File: src/rtl/lateral_distance_requester_pkg.sv
// rtl/lateral_distance_requester_pkg.sv - shared state encoding, Q5.11 constants and defaults
package lateral_distance_requester_pkg;

    typedef enum logic [3:0] {
        ST_IDLE   = 4'b0001,
        ST_LAUNCH = 4'b0010,
        ST_WAIT   = 4'b0100,
        ST_RESP   = 4'b1000
    } ldr_state_e;

    localparam int unsigned Q_FRAC              = 11;
    localparam logic [15:0] Q_ONE               = 16'h0800;
    localparam int unsigned LDR_DEFAULT_TIMEOUT = 32;

endpackage

File: src/rtl/lateral_distance_requester_if.sv
// rtl/lateral_distance_requester_if.sv - request, calculator and result signal bundle
interface lateral_distance_requester_if #(
    parameter int unsigned CNT_W = 8
);
    logic             req_valid;
    logic             req_ready;
    logic [15:0]      req_x;
    logic [15:0]      req_v;
    logic             calc_start;
    logic [15:0]      calc_x;
    logic [15:0]      calc_v;
    logic [15:0]      calc_distance;
    logic             calc_done;
    logic             res_valid;
    logic             res_ready;
    logic [15:0]      res_distance;
    logic             res_timeout;
    logic [CNT_W-1:0] cnt_done;
    logic [CNT_W-1:0] cnt_timeout;

    // master: upstream requester, calculator and downstream consumer side
    modport master (
        output req_valid, req_x, req_v, calc_distance, calc_done, res_ready,
        input  req_ready, calc_start, calc_x, calc_v, res_valid, res_distance,
               res_timeout, cnt_done, cnt_timeout
    );

    modport slave (
        input  req_valid, req_x, req_v, calc_distance, calc_done, res_ready,
        output req_ready, calc_start, calc_x, calc_v, res_valid, res_distance,
               res_timeout, cnt_done, cnt_timeout
    );
endinterface

File: src/rtl/lateral_distance_requester_sat_counter.sv
// rtl/lateral_distance_requester_sat_counter.sv - saturating up-counter (sat_counter)
module sat_counter #(
    parameter int unsigned W = 8
) (
    input  logic         clk,
    input  logic         rst_n,
    input  logic         inc_i,
    output logic [W-1:0] cnt_o
);
    logic [W-1:0] cnt_q;

    always_ff @(posedge clk or negedge rst_n) begin
        if (!rst_n) begin
            cnt_q <= '0;
        end else if (inc_i && (cnt_q != '1)) begin
            cnt_q <= cnt_q + 1'b1;
        end
    end

    assign cnt_o = cnt_q;
endmodule

File: src/rtl/lateral_distance_requester.sv
// rtl/lateral_distance_requester.sv - launches one distance calculation per request and holds the result
// Optional WAIT watchdog compiled in with LDR_TIMEOUT_EN.
module lateral_distance_requester
    import lateral_distance_requester_pkg::*;
#(
    parameter int unsigned TIMEOUT_CYCLES = LDR_DEFAULT_TIMEOUT,
    parameter int unsigned CNT_W          = 8
) (
    input  logic                         clk,
    input  logic                         rst_n,
    lateral_distance_requester_if.slave  bus
);
    ldr_state_e  state_q;
    logic        calc_start_q;
    logic [15:0] op_x_q;
    logic [15:0] op_v_q;
    logic [15:0] res_dist_q;
    logic        res_valid_q;
    logic        res_to;
    logic        resp_xfer;

    if ((TIMEOUT_CYCLES < 2) || (TIMEOUT_CYCLES > 255)) begin : g_bad_timeout
        $error("TIMEOUT_CYCLES must be within 2..255");
    end

`ifdef LDR_TIMEOUT_EN
    logic       res_timeout_q;
    logic [7:0] wd_q;
    assign res_to = res_timeout_q;
`else
    assign res_to = 1'b0;
`endif

    always_ff @(posedge clk or negedge rst_n) begin
        if (!rst_n) begin
            state_q       <= ST_IDLE;
            calc_start_q  <= 1'b0;
            op_x_q        <= '0;
            op_v_q        <= '0;
            res_dist_q    <= '0;
            res_valid_q   <= 1'b0;
`ifdef LDR_TIMEOUT_EN
            res_timeout_q <= 1'b0;
            wd_q          <= '0;
`endif
        end else begin
            case (state_q)
                // A done still asserted here belongs to a finished or abandoned run.
                ST_IDLE: begin
                    if (bus.req_valid && !bus.calc_done) begin
                        op_x_q       <= bus.req_x;
                        op_v_q       <= bus.req_v;
                        calc_start_q <= 1'b1;
                        state_q      <= ST_LAUNCH;
                    end
                end
                ST_LAUNCH: begin
                    calc_start_q <= 1'b0;
                    state_q      <= ST_WAIT;
`ifdef LDR_TIMEOUT_EN
                    wd_q         <= '0;
`endif
                end
                ST_WAIT: begin
                    if (bus.calc_done) begin
                        res_dist_q    <= bus.calc_distance;
                        res_valid_q   <= 1'b1;
                        state_q       <= ST_RESP;
`ifdef LDR_TIMEOUT_EN
                        res_timeout_q <= 1'b0;
                    end else if (wd_q == 8'(TIMEOUT_CYCLES - 1)) begin
                        res_dist_q    <= '0;
                        res_timeout_q <= 1'b1;
                        res_valid_q   <= 1'b1;
                        state_q       <= ST_RESP;
                    end else begin
                        wd_q          <= wd_q + 8'd1;
`endif
                    end
                end
                ST_RESP: begin
                    if (bus.res_ready) begin
                        res_valid_q <= 1'b0;
                        state_q     <= ST_IDLE;
                    end
                end
                default: begin
                    calc_start_q <= 1'b0;
                    res_valid_q  <= 1'b0;
                    state_q      <= ST_IDLE;
                end
            endcase
        end
    end

    assign bus.req_ready    = (state_q == ST_IDLE) && !bus.calc_done;
    assign bus.calc_start   = calc_start_q;
    assign bus.calc_x       = op_x_q;
    assign bus.calc_v       = op_v_q;
    assign bus.res_valid    = res_valid_q;
    assign bus.res_distance = res_dist_q;
    assign bus.res_timeout  = res_to;

    assign resp_xfer = (state_q == ST_RESP) && bus.res_ready;

    sat_counter #(.W(CNT_W)) u_cnt_done (
        .clk   (clk),
        .rst_n (rst_n),
        .inc_i (resp_xfer && !res_to),
        .cnt_o (bus.cnt_done)
    );

    sat_counter #(.W(CNT_W)) u_cnt_timeout (
        .clk   (clk),
        .rst_n (rst_n),
        .inc_i (resp_xfer && res_to),
        .cnt_o (bus.cnt_timeout)
    );
endmodule

File: src/flat_wrapper.sv
// flat-port wrapper written by rule: the top's interface ports become plain ports
module lateral_distance_requester_flat import lateral_distance_requester_pkg::*;
#(
    parameter int unsigned TIMEOUT_CYCLES = LDR_DEFAULT_TIMEOUT,
    parameter int unsigned CNT_W          = 8
)
  (clk, rst_n, bus_req_valid, bus_req_x, bus_req_v, bus_calc_distance, bus_calc_done, bus_res_ready, bus_req_ready, bus_calc_start, bus_calc_x, bus_calc_v, bus_res_valid, bus_res_distance, bus_res_timeout, bus_cnt_done, bus_cnt_timeout);
  lateral_distance_requester_if #(.CNT_W(CNT_W)) bus_i ();
  input  logic clk;
  input  logic rst_n;
  input wire logic [$bits(bus_i.req_valid)-1:0] bus_req_valid;
  input wire logic [$bits(bus_i.req_x)-1:0] bus_req_x;
  input wire logic [$bits(bus_i.req_v)-1:0] bus_req_v;
  input wire logic [$bits(bus_i.calc_distance)-1:0] bus_calc_distance;
  input wire logic [$bits(bus_i.calc_done)-1:0] bus_calc_done;
  input wire logic [$bits(bus_i.res_ready)-1:0] bus_res_ready;
  output wire logic [$bits(bus_i.req_ready)-1:0] bus_req_ready;
  output wire logic [$bits(bus_i.calc_start)-1:0] bus_calc_start;
  output wire logic [$bits(bus_i.calc_x)-1:0] bus_calc_x;
  output wire logic [$bits(bus_i.calc_v)-1:0] bus_calc_v;
  output wire logic [$bits(bus_i.res_valid)-1:0] bus_res_valid;
  output wire logic [$bits(bus_i.res_distance)-1:0] bus_res_distance;
  output wire logic [$bits(bus_i.res_timeout)-1:0] bus_res_timeout;
  output wire logic [$bits(bus_i.cnt_done)-1:0] bus_cnt_done;
  output wire logic [$bits(bus_i.cnt_timeout)-1:0] bus_cnt_timeout;
  assign bus_i.req_valid = bus_req_valid;
  assign bus_i.req_x = bus_req_x;
  assign bus_i.req_v = bus_req_v;
  assign bus_i.calc_distance = bus_calc_distance;
  assign bus_i.calc_done = bus_calc_done;
  assign bus_i.res_ready = bus_res_ready;
  assign bus_req_ready = bus_i.req_ready;
  assign bus_calc_start = bus_i.calc_start;
  assign bus_calc_x = bus_i.calc_x;
  assign bus_calc_v = bus_i.calc_v;
  assign bus_res_valid = bus_i.res_valid;
  assign bus_res_distance = bus_i.res_distance;
  assign bus_res_timeout = bus_i.res_timeout;
  assign bus_cnt_done = bus_i.cnt_done;
  assign bus_cnt_timeout = bus_i.cnt_timeout;
  lateral_distance_requester #(.TIMEOUT_CYCLES(TIMEOUT_CYCLES), .CNT_W(CNT_W)) u_core (.clk(clk), .rst_n(rst_n), .bus(bus_i));
endmodule
File: config.mk
export PLATFORM = asap7
export DESIGN_NAME = lateral_distance_requester_flat
export DESIGN_NICKNAME = d
export VERILOG_FILES = /design/src/rtl/lateral_distance_requester_pkg.sv /design/src/rtl/lateral_distance_requester_if.sv /design/src/rtl/lateral_distance_requester_sat_counter.sv /design/src/rtl/lateral_distance_requester.sv /design/src/flat_wrapper.sv
export SDC_FILE = /design/constraint.sdc
export NUM_CORES = 1
export LEC_CHECK = 0
export BUFFER_PORTS_ARGS = -buffer_cell BUFx2_ASAP7_75t_R
export CAP_MARGIN = 20
export CORE_ASPECT_RATIO = 1.75
export CORE_MARGIN = 1
export CORE_UTILIZATION = 50
export CORNER = BC
export DETAILED_ROUTE_END_ITERATION = 8
export GPL_ROUTABILITY_DRIVEN = 0
export GPL_TIMING_DRIVEN = 0
export PLACE_DENSITY = 0.81
export SYNTH_ARGS = -nofsm -noshare
export SYNTH_HDL_FRONTEND = slang
export SYNTH_SLANG_ARGS = --single-unit
File: constraint.sdc
# times in ps, capacitances in fF
create_clock -name clk -period 413 [get_ports clk]
set_input_delay 20.65 -clock clk [delete_from_list [all_inputs] [get_ports clk]]
set_output_delay 20.65 -clock clk [all_outputs]
set_load 1 [all_outputs]
==> results of run 1 <==
==> placed cells by master (no fill, tap or decap), types with 5 or more instances in the layout <==
cell,Yosys,layout
BUFx2,15,210
INVx1,65,65
DFFASRHQNx1,62,62
TIEHIx1,1,62
AO21x1,55,55
NOR2x1,37,37
AND2x2,23,23
TIELOx1,1,9
BUFx4,0,9
OA21x2,6,6
BUFx6f,5,5
==> routing by layer <==
metal / vias up / part of all wire (%) / global-route usage [%]
M7: - / 0 / 0
M6: 0 / 0 / 0
M3: 234 / 54 / 20.8
M2: 1841 / 28 / 17.0
M5: 0 / 9.0 / 6.66
M4: 95 / 8.9 / 2.73
M1: 1399 / - / -
==> sequential cells by signal, indices dropped and copies added, names as in the netlist <==
signal / cells
u_core.bus.calc_x: 16
u_core.bus.calc_start: 1
u_core.bus.calc_v: 16
u_core.bus.res_distance: 16
u_core.state_q: 4
u_core.u_cnt_done.cnt_o: 8
u_core.bus.res_valid: 1
==> path summary, 6_finish.rpt <==
path                                             from                          to  depth (start not counted)
max                                 u_core.state_q[0]               bus_req_ready                          5
min                                     bus_req_v[15]       u_core.bus.calc_v[15]                          3
max reg2reg                u_core.u_cnt_done.cnt_o[5]  u_core.u_cnt_done.cnt_o[2]                          5
min reg2reg                      u_core.bus.res_valid        u_core.bus.res_valid                          1
max in group asynchronous                       rst_n           u_core.state_q[0]                          1
min in group asynchronous                       rst_n        u_core.bus.calc_v[6]                          1
==> cell usage after synthesis <==
library cell  count
INVx2             1
OR3x1             4
OAI21x1           2
INVx3             1
XOR2x2            1
AND5x2            1
BUFx3             2
AO21x1           55
OR4x2             1
BUFx4f            1
BUFx2            15
AND2x2           23
NAND2x2           1
XNOR2x2           2
OR4x1             4
AOI211x1          1
OR2x2             2
BUFx6f            5
NAND2x1           4
NOR2x1           37
TIEHIx1           1
AND5x1            1
AND4x1            3
INVx1            65
AOI21x1           1
AND3x1            3
TIELOx1           1
DFFASRHQNx1      62
OA21x2            6
OR5x1             1
==> worst max-delay path, stage by stage (launching register included) <==
cell         delay [ps]
DFFASRHQNx1          43
BUFx6f               18
INVx3                10
AND4x1               28
AND2x2               18
BUFx2                13
==> cells by family (layout without fill, tap and decap cells) <==
kind of cell / after synthesis / in the layout / synth area share [%]
AND/OR/NAND/NOR: 85 / 85 / 18.3
buffers and inverters: 90 / 296 / 11.8
other: 2 / 71 / 0.203
flip-flops: 62 / 62 / 54.7
XOR/XNOR: 3 / 3 / 1.12
AO/OA/AOI/OAI: 65 / 65 / 13.8
==> power groups by stage <==
stage,Sequential [uW],Combinational [uW],Clock (uW)
final,400,448,168
after global routing,405,470,177
after CTS,399,446,171
after floorplan,397,288,0
after global placement,402,423,0
after detailed placement,404,428,0
==> layout make-up <==
cell class	instances	area, sq um	share of cell area [%]
Buffer	23	2.11	3.29
Clock buffer	16	1.69	2.64
Inverter	67	2.97	4.63
Multi-Input combinational cell	153	14.3	22.3
Sequential cell	62	23.5	36.6
Tap cell	90	2.62	4.09
Tie cell	71	3.11	4.84
Timing Repair Buffer	190	13.9	21.6
==> stage by stage <==
step                power (uW)  worst slack, ps  util [%]
floorplan                  685              230         -
global placement           824              223      67.0
detailed placement         832              222      67.0
CTS                       1020              216      75.6
global route              1050              209      75.8
finish                    1020              217      75.8
==> what timing repair did <==
| action | 4_1_cts | 5_1_grt |
|---|---|---|
| hold buffers | 76 | 3 |
| hold endpoints to repair | 48 | 3 |
| gates resized for setup | 0 | 0 |
==> flow_metrics.env, run 1 <==
export IMPL_status="complete, no violations"
export IMPL_drt_total_wl_microns=983
export IMPL_post_cts_repair_timing_setup_buffer_count=0
export IMPL_tritoncts_num_buffers=9
export IMPL_switching_share_pct=33.0
export IMPL_worst_clock_skew_ps=2.13
export IMPL_maxSlewHeadroom_pct=32.4
export IMPL_num_io_pins=121
export IMPL_post_synth_design_cell_area_sq_um=43.0
export IMPL_setup_worst_path_class="flip-flop to output pin"
export IMPL_grt_max_degree=63
export IMPL_cts_sinks=62
export IMPL_ctsLongestPathBuffers=2
export IMPL_share_comb_of_total_power_pct=44.1
export IMPL_wl_per_cell_microns=1.46
export IMPL_global_route_wire_length_before_repair_mm=1.56
export IMPL_worst_path_max_fanout=9
export IMPL_cts_root_buf="BUFx4"
export IMPL_antenna_cells=0
export IMPL_synth_top_cell_area_share_pct=54.7
export IMPL_sequential_to_total_area_share_from_yosys_stat_pct=54.7
export IMPL_detailroute_wirelength_m3_microns=528
export IMPL_yosys_register_bits=62
export IMPL_cp_data_required_time_ps=392
export IMPL_timing_final_max_slew_violations=0
export IMPL_hpwlAfterDp_microns=694
export IMPL_holdWs_ps=2.69
export IMPL_die_height_microns=14.3
export IMPL_drt_antenna_violating_nets=0
export IMPL_n_fill_cell=414
export IMPL_p_int_uw=680
export IMPL_maxCapViolCount=0
export IMPL_floorplan_die_width_microns=9.01
export IMPL_drt_via_density=5.31
export IMPL_hold_crit_class="primary input to flip-flop"
export IMPL_cts_h_tree_depth=3
export IMPL_seq_power_share_pct=39.4
export IMPL_wl_m4_microns=87
export IMPL_clk_pin_slew_ps=14
export IMPL_cells_after_synth=307
export IMPL_power_leakage_uw=0.0305
export IMPL_layout_drive_gt1_share_pct=46.0
export IMPL_final_design_area_no_fill_sq_um=64.2
export IMPL_fin_setup_tns_ps=0
export IMPL_yosysWarningCount=1
export IMPL_fin_nets=630
export IMPL_area_growth_synth_to_final_pct=49.3
export IMPL_max_clock_freq_mhz=5090
export IMPL_cp_start_kind="flip-flop"
export IMPL_post_synth_num_cell_types=30
export IMPL_start_util_pct=50.8
export IMPL_synth_area_leader_cell="DFFASRHQNx1"
export IMPL_crit_arrival_ps=176
export IMPL_routedLengthm2_microns=278
export IMPL_rsz0062_at_grt="false"
export IMPL_layout_min_cycle_time_ps=196
export IMPL_dieArea_sq_um=129
export IMPL_routed_via_count=3569
export IMPL_ir_worst_vdd_v=0.00313
export IMPL_mean_syn_cell_area_sq_um=0.140
export IMPL_hold_violations=0
export IMPL_place_inst=577
export IMPL_setup_worst_path_end_class="output pin"
export IMPL_dr_first_iter_drc_count=58
export IMPL_switching_power_uw=335
export IMPL_tritoncts="built"
export IMPL_grt_overflow=0
export IMPL_r2r_setup_slack_ps=218
export IMPL_clock_latency_ps=45
export IMPL_core_sq_um=84.6
export IMPL_via_count_of_the_first_global_routing_pass=3523
export IMPL_buffer_ports_inserted=111
export IMPL_placedInstanceArea_sq_um=56.7
export IMPL_std_cell_rows=45
export IMPL_synth_top_cells_by_area="DFFASRHQNx1 55%, AO21x1 11%, NOR2x1 7.5%"
export IMPL_clkPwrFrac_pct=16.5
export IMPL_drc_errors=0
export IMPL_cellPowerDensity_nw_per_um2=15800
export IMPL_post_layout_nonfiller_instances=672
export IMPL_post_route_period_util_pct=47.5
export IMPL_setup_viol=0
export IMPL_drt_pre_antenna_iters=4
export IMPL_max_slew_worst_pin_slew_ps=216
export IMPL_grt_use_total_pct=9.67
No activity file was read; power rests on OpenSTA's default activity.
==> run 2, diff against run 1 <==
CORE_UTILIZATION = 46   (was 50)
PLACE_DENSITY = 0.79   (was 0.81)
clock period = 160 ps   (was 413 ps; I/O delays follow)
==> flow_metrics.env, run 2 (synthesis gave the netlist of run 1 again) <==
export IMPL_status="complete, but fails checks"
export IMPL_violations="negative setup slack"
export IMPL_final_design_area_no_fill_sq_um=77.2
export IMPL_placedInstanceArea_sq_um=58.7
export IMPL_cellPowerDensity_nw_per_um2=40600
export IMPL_routedLengthm2_microns=345
export IMPL_finalWorstSetupSlack_ps=-19.6
export IMPL_clk_pin_slew_ps=16
export IMPL_maxCapViolCount=0
export IMPL_wl_per_cell_microns=1.67
export IMPL_max_slew_worst_pin_slew_ps=226
export IMPL_n_fill_cell=399
export IMPL_place_ws_ps=-28.2
export IMPL_wl_m4_microns=92
export IMPL_layout_min_cycle_time_ps=180
export IMPL_global_route_wire_length_before_repair_mm=1.95
export IMPL_ctsLongestPathBuffers=2
export IMPL_grt_max_degree=63
export IMPL_worst_path_max_fanout=6
export IMPL_setup_viol=59
export IMPL_ir_worst_vdd_v=0.00907
export IMPL_dieArea_sq_um=138
export IMPL_drt_antenna_violating_nets=0
export IMPL_grt_overflow=0
export IMPL_via_count_of_the_first_global_routing_pass=4202
export IMPL_tritoncts="built"
export IMPL_die_height_microns=14.8
export IMPL_maxSlewHeadroom_pct=29.5
export IMPL_power_leakage_uw=0.0442
export IMPL_grt_use_total_pct=11.4
export IMPL_area_growth_synth_to_final_pct=79.5
export IMPL_start_util_pct=46.8
export IMPL_worst_clock_skew_ps=2.90
export IMPL_post_route_period_util_pct=112
export IMPL_crit_arrival_ps=221
export IMPL_core_sq_um=91.8
export IMPL_cts_root_buf="BUFx4"
export IMPL_max_clock_freq_mhz=5570
export IMPL_hold_violations=0
export IMPL_hpwlAfterDp_microns=709
export IMPL_cts_sinks=62
export IMPL_final_common_cell="BUFx2"
export IMPL_detailroute_wirelength_m3_microns=758
export IMPL_drt_via_density=5.43
export IMPL_drc_errors=0
export IMPL_drt_pre_antenna_iters=4
export IMPL_cts_h_tree_depth=3
export IMPL_setup_worst_path_class="flip-flop to flip-flop"
export IMPL_num_io_pins=121
export IMPL_drt_total_wl_mm=1.28
export IMPL_cp_data_required_time_ps=201
export IMPL_antenna_cells=0
export IMPL_layout_drive_gt1_share_pct=57.1
export IMPL_std_cell_rows=47
export IMPL_cp_start_kind="flip-flop"
export IMPL_floorplan_die_width_microns=9.31
export IMPL_mostFrequentLayoutCells="254 x BUFx2, 64 x INVx1, 62 x DFFASRHQNx1, 62 x TIEHIx1, 55 x AO21x1"
export IMPL_timing_final_max_slew_violations=0
export IMPL_rsz0062_at_grt="true"
export IMPL_routed_via_count=4160
export IMPL_setup_worst_path_end_class="flip-flop"
export IMPL_dr_first_iter_drc_count=47
export IMPL_clock_latency_ps=46
export IMPL_routed_top_layer="M5"
export IMPL_buffer_ports_inserted=111
export IMPL_fin_nets=720
export IMPL_tritoncts_num_buffers=9
export IMPL_hold_crit_class="primary input to async pin"
[run 2: cell types whose count changed in the layout (fill, tap and decap cells not counted), moves of 17 or more]
| cell | delta |
|---|---|
| NOR2x2 | +22 |
| BUFx2 | +44 |
| AND2x4 | +17 |
| NOR2x1 | -22 |
| BUFx3 | +20 |
| AND2x2 | -17 |
[run 2: worst max-delay path: stages, from the launching register on]
cell	delay [ps]
DFFASRHQNx1	43
BUFx6f	18
INVx5	6
AND4x1	26
AND2x4	20
BUFx12f	17
BUFx12f	15
NOR2x2	7
AO21x1	17
[run 2: through the flow]
stage               power [uW]  hold WS [ps]  setup TNS [ps]  util [%]  std cells
CTS                       3030         -1.51            -800      81.7        750
global route              3220          4.70           -1066      84.0        766
detailed placement        2260          22.1            -946      63.9        581
finish                    3130          3.45            -816      84.0        766
global placement          2240          22.2            -891      63.9        581
floorplan                 1880         -17.8            -516         -        376
[run 2: what timing repair did]
item                                   in CTS  in global routing
setup buffers                              22                 12
setup endpoints to repair                  52                 60
endpoints found under the hold margin      52                 12
resized for setup                          53                 13
gates cloned                                6                  0
hold buffers                              126                  7
pin swaps                                  27                 22
[run 2: cell type report]
type                            instances  area, sq um  area share (%)
Clock inverter                          1       0.0729          0.0945
Buffer                                 22         3.18            4.12
Timing Repair Buffer                  281         22.5            29.2
Inverter                               67         3.06            3.97
Clock buffer                           15         2.04            2.65
Multi-Input combinational cell        153         16.9            22.0
Tie cell                               71         3.11            4.02
Sequential cell                        62         23.5            30.5
Tap cell                               94         2.74            3.55
[run 2: final timing paths]
kind	endpoint	slack, ps	cells after the start	startpoint
min reg2reg	u_core.bus.res_valid	39	1	u_core.bus.res_valid
min in group clk	u_core.state_q[0]	7	5	bus_req_valid
min	u_core.bus.res_distance[2]	3	2	rst_n
max in group asynchronous	u_core.state_q[0]	73	2	rst_n
max reg2reg	u_core.bus.calc_v[8]	-20	8	u_core.state_q[0]
max	u_core.bus.calc_v[8]	-20	8	u_core.state_q[0]
[run 2: metal layers]
layer,track usage [%],vias to the layer above
M7,0,-
M6,0,0
M5,5.56,0
M4,2.87,90
M3,28.1,299
M2,18.6,2192
M1,-,1579
[run 2: where the power goes]
part | internal [uW] | switching (uW)
Sequential | 880 | 194
Combinational | 889 | 636
Clock | 326 | 209
Total | 2090 | 1040
==> run 3, diff against run 2 <==
CAP_MARGIN = 5   (was 20)
CORE_UTILIZATION = 47   (was 46)
SYNTH_HIERARCHICAL = 1   (was not set)
SYNTH_MINIMUM_KEEP_SIZE = 0   (was not set)
==> flow_metrics.env, run 3 <==
export IMPL_p_int_uw=2340
export IMPL_clk_pin_slew_ps=20
export IMPL_ctsLongestPathBuffers=2
export IMPL_timing_final_max_slew_violations=0
export IMPL_cells_after_synth=326
export IMPL_timing_critical_path_slowest_stage_cell="DFFASRHQNx1"
export IMPL_synth_commonest_cells="72 x INVx1, 70 x DFFASRHQNx1, 37 x AND2x2, 30 x AO21x2"
export IMPL_final_design_area_no_fill_sq_um=80.9
export IMPL_ff2ff_path_depth=7
export IMPL_power_leakage_uw=0.0457
export IMPL_n_fill_cell=433
export IMPL_cts_root_buf="BUFx4"
export IMPL_setup_viol=59
export IMPL_core_sq_um=101
export IMPL_synth_simple_gate_area_share_pct=18.4
export IMPL_num_io_pins=121
export IMPL_switching_power_uw=1090
export IMPL_share_comb_of_total_power_pct=47.8
export IMPL_mostFrequentLayoutCells="269 x BUFx2, 70 x DFFASRHQNx1, 70 x TIEHIx1"
export IMPL_r2r_setup_slack_ps=-26
export IMPL_worst_path_max_fanout=4
export IMPL_post_synth_num_cell_types=35
export IMPL_xor_xnor_portion_of_the_synthesized_cell_area_pct=2.85
export IMPL_placedInstanceArea_sq_um=63.0
export IMPL_worst_path_buf_inv=3
export IMPL_seq_power_share_pct=35.7
export IMPL_tritoncts_num_buffers=9
export IMPL_final_common_cell="BUFx2"
export IMPL_yosysWarningCount=35
export IMPL_drt_total_wl_mm=1.31
export IMPL_area_growth_synth_to_final_pct=68.5
export IMPL_grt_max_degree=71
export IMPL_totalPowerFinal_uw=3420
export IMPL_most_numerous_cell_in_the_yosys_netlist="INVx1"
export IMPL_post_route_period_util_pct=116
export IMPL_setup_worst_path_end_class="flip-flop"
export IMPL_ir_worst_vdd_v=0.0108
export IMPL_clkPwrFrac_pct=16.4
export IMPL_hold_crit_class="primary input to async pin"
export IMPL_cp_data_required_time_ps=192
export IMPL_drt_via_density=5.46
export IMPL_layout_min_cycle_time_ps=186
export IMPL_routed_via_count=4412
export IMPL_mean_syn_cell_area_sq_um=0.147
export IMPL_max_clock_freq_mhz=5390
export IMPL_cp_start_kind="flip-flop"
export IMPL_maxSlewHeadroom_pct=23.6
export IMPL_drt_antenna_violating_nets=0
export IMPL_setup_worst_path_class="flip-flop to flip-flop"
export IMPL_cts_sinks=70
export IMPL_tritoncts="built"
export IMPL_violations="negative setup slack"
export IMPL_critPathLaunch="u_core/state_q[3]"
export IMPL_regArea_sq_um=26.5
export IMPL_floorplan_die_width_microns=9.64
export IMPL_synth_top_cells_by_area="DFFASRHQNx1 55%, AND2x2 6.7%, INVx1 6.6%"
export IMPL_post_synth_fa_ha_maj_area_fraction_pct=0
export IMPL_crit_arrival_ps=218
export IMPL_drc_errors=0
export IMPL_finalWorstSetupSlack_ps=-25.6
export IMPL_synth_area_leader_cell="DFFASRHQNx1"
export IMPL_dr_first_iter_drc_count=60
export IMPL_crit_path_max_incr_delay_ps=44
export IMPL_antenna_cells=0
export IMPL_fin_nets=758
export IMPL_cellPowerDensity_nw_per_um2=42300
export IMPL_asyncSetResetFlopFracSynth_pct=100
export IMPL_critical_path_cell_list="BUFx6f -> INVx4 -> AND5x2 -> INVx2 -> OR3x4 -> OR3x1 -> XNOR2x1"
export IMPL_cts_h_tree_depth=3
export IMPL_crit_reg_reg_startpoint="u_core/state_q[3]"
export IMPL_reg2reg_to="u_core/u_cnt_done/cnt_o[3]"
export IMPL_ys_dominant_reg_cell="DFFASRHQNx1"
export IMPL_start_util_pct=47.7
export IMPL_grt_use_total_pct=10.5
export IMPL_grt_overflow=0
export IMPL_status="complete, but fails checks"
export IMPL_layout_drive_gt1_share_pct=61.7
export IMPL_synth_top_cell_area_share_pct=55.3
export IMPL_switching_share_pct=31.7
export IMPL_maxCapViolCount=0
export IMPL_dieArea_sq_um=148
export IMPL_via_count_of_the_first_global_routing_pass=4322
export IMPL_die_height_microns=15.4
export IMPL_largest_family_of_logic_cells_by_synthesized_area="simple AND/OR/NAND/NOR gates"
export IMPL_synth_compound_area_share_pct=13.3
export IMPL_yosys_register_bits=70
export IMPL_max_slew_worst_pin_slew_ps=245
export IMPL_post_synth_design_cell_area_sq_um=48.0
export IMPL_worst_clock_skew_ps=2.97
export IMPL_wl_per_cell_microns=1.62
export IMPL_global_route_wire_length_before_repair_mm=1.93
export IMPL_buffer_ports_inserted=119
export IMPL_sequential_to_total_area_share_from_yosys_stat_pct=55.3
export IMPL_hold_violations=0
export IMPL_post_route_util_pct=80.3
export IMPL_rsz0062_at_grt="true"
export IMPL_std_cell_rows=49
export IMPL_multi_input_comb_area_sq_um=17.6
export IMPL_clock_latency_ps=47
export IMPL_critical_path_top_delay_family="simple AND/OR/NAND/NOR gates"
export IMPL_hpwlAfterDp_microns=744
export IMPL_drt_pre_antenna_iters=4
export IMPL_worst_path_stages=7
## run 3: changes by cell type in the layout (fill, tap and decap cells not counted), moves of 10 or more
cell / delta
AO21x1: -36
AND2x2: +30
AO21x2: +30
AND2x4: -16
BUFx2: +15
BUFx12f: -10
BUFx6f: +10
## run 3: cell type report
| cell class | instances | share of cell area (%) |
|---|---|---|
| clock inverters | 3 | 0.306 |
| clock buffers | 13 | 2.29 |
| inverters | 75 | 4.32 |
| multi-input cells | 163 | 21.7 |
| plain buffers | 14 | 2.36 |
| well taps | 98 | 3.53 |
| tie cells | 73 | 3.95 |
| repair buffers | 298 | 28.6 |
| repair inverters | 1 | 0.126 |
| flip-flops and latches | 70 | 32.8 |
## run 3: cells by family after synthesis
family / Yosys count
compound gates: 63
buf+inv: 89
xor+xnor: 8
simple gates: 92
other cells: 4
flops: 70
## run 3: what timing repair did
item | 4_1_cts | 5_1_grt
endpoints found under the setup margin | 60 | 59
endpoints found under the hold margin | 52 | 18
setup buffers | 16 | 6
gates resized for setup | 35 | 34
pin swaps | 10 | 13
cloned | 7 | 3
hold buffers | 131 | 18
## run 3: power by group through the flow
stage	Clock (uW)	Combinational [uW]	Sequential [uW]
3_3_place_gp	0	1360	1210
3_5_place_dp	0	1370	1210
6_report	562	1640	1220
4_1_cts	559	1510	1190
2_1_floorplan	0	954	1190
5_1_grt	583	1710	1240
## run 3: worst max-delay path by stage
stage | endpoint | slack (ps)
2_1_floorplan | u_core/u_cnt_done/cnt_o[3] | -20
3_3_place_gp | u_core/bus.calc_v[0] | -27
3_5_place_dp | u_core/u_cnt_done/cnt_o[7] | -27
4_1_cts | u_core/u_cnt_done/cnt_o[7] | -26
5_1_grt | u_core/bus.calc_v[7] | -29
6_report | u_core/u_cnt_done/cnt_o[3] | -26
## run 3: worst reg2reg max path: cells and delay by family (launching register included)
family | cells | stage delay (ps)
xor+xnor | 1 | 10
flops | 1 | 44
buf+inv | 3 | 32
simple gates | 3 | 86
## run 3: per-layer routing
metal / vias up / GRT usage, % / wire (microns)
M7: - / 0 / 0
M6: 0 / 0 / 0
M5: 0 / 4.89 / 91
M4: 85 / 3.76 / 118
M3: 294 / 24.1 / 741
M2: 2356 / 18.1 / 359
M1: 1677 / - / -
## run 3: through the flow
step	cells	setup slack, ps	TNS [ps]	hold slack, ps
2_1_floorplan	395	-20.3	-547	-17.8
3_3_place_gp	612	-27.0	-1063	22.8
3_5_place_dp	612	-27.1	-1080	22.9
4_1_cts	782	-26.2	-1018	-2.78
5_1_grt	808	-28.7	-1208	3.55
6_report	808	-25.6	-986	1.29
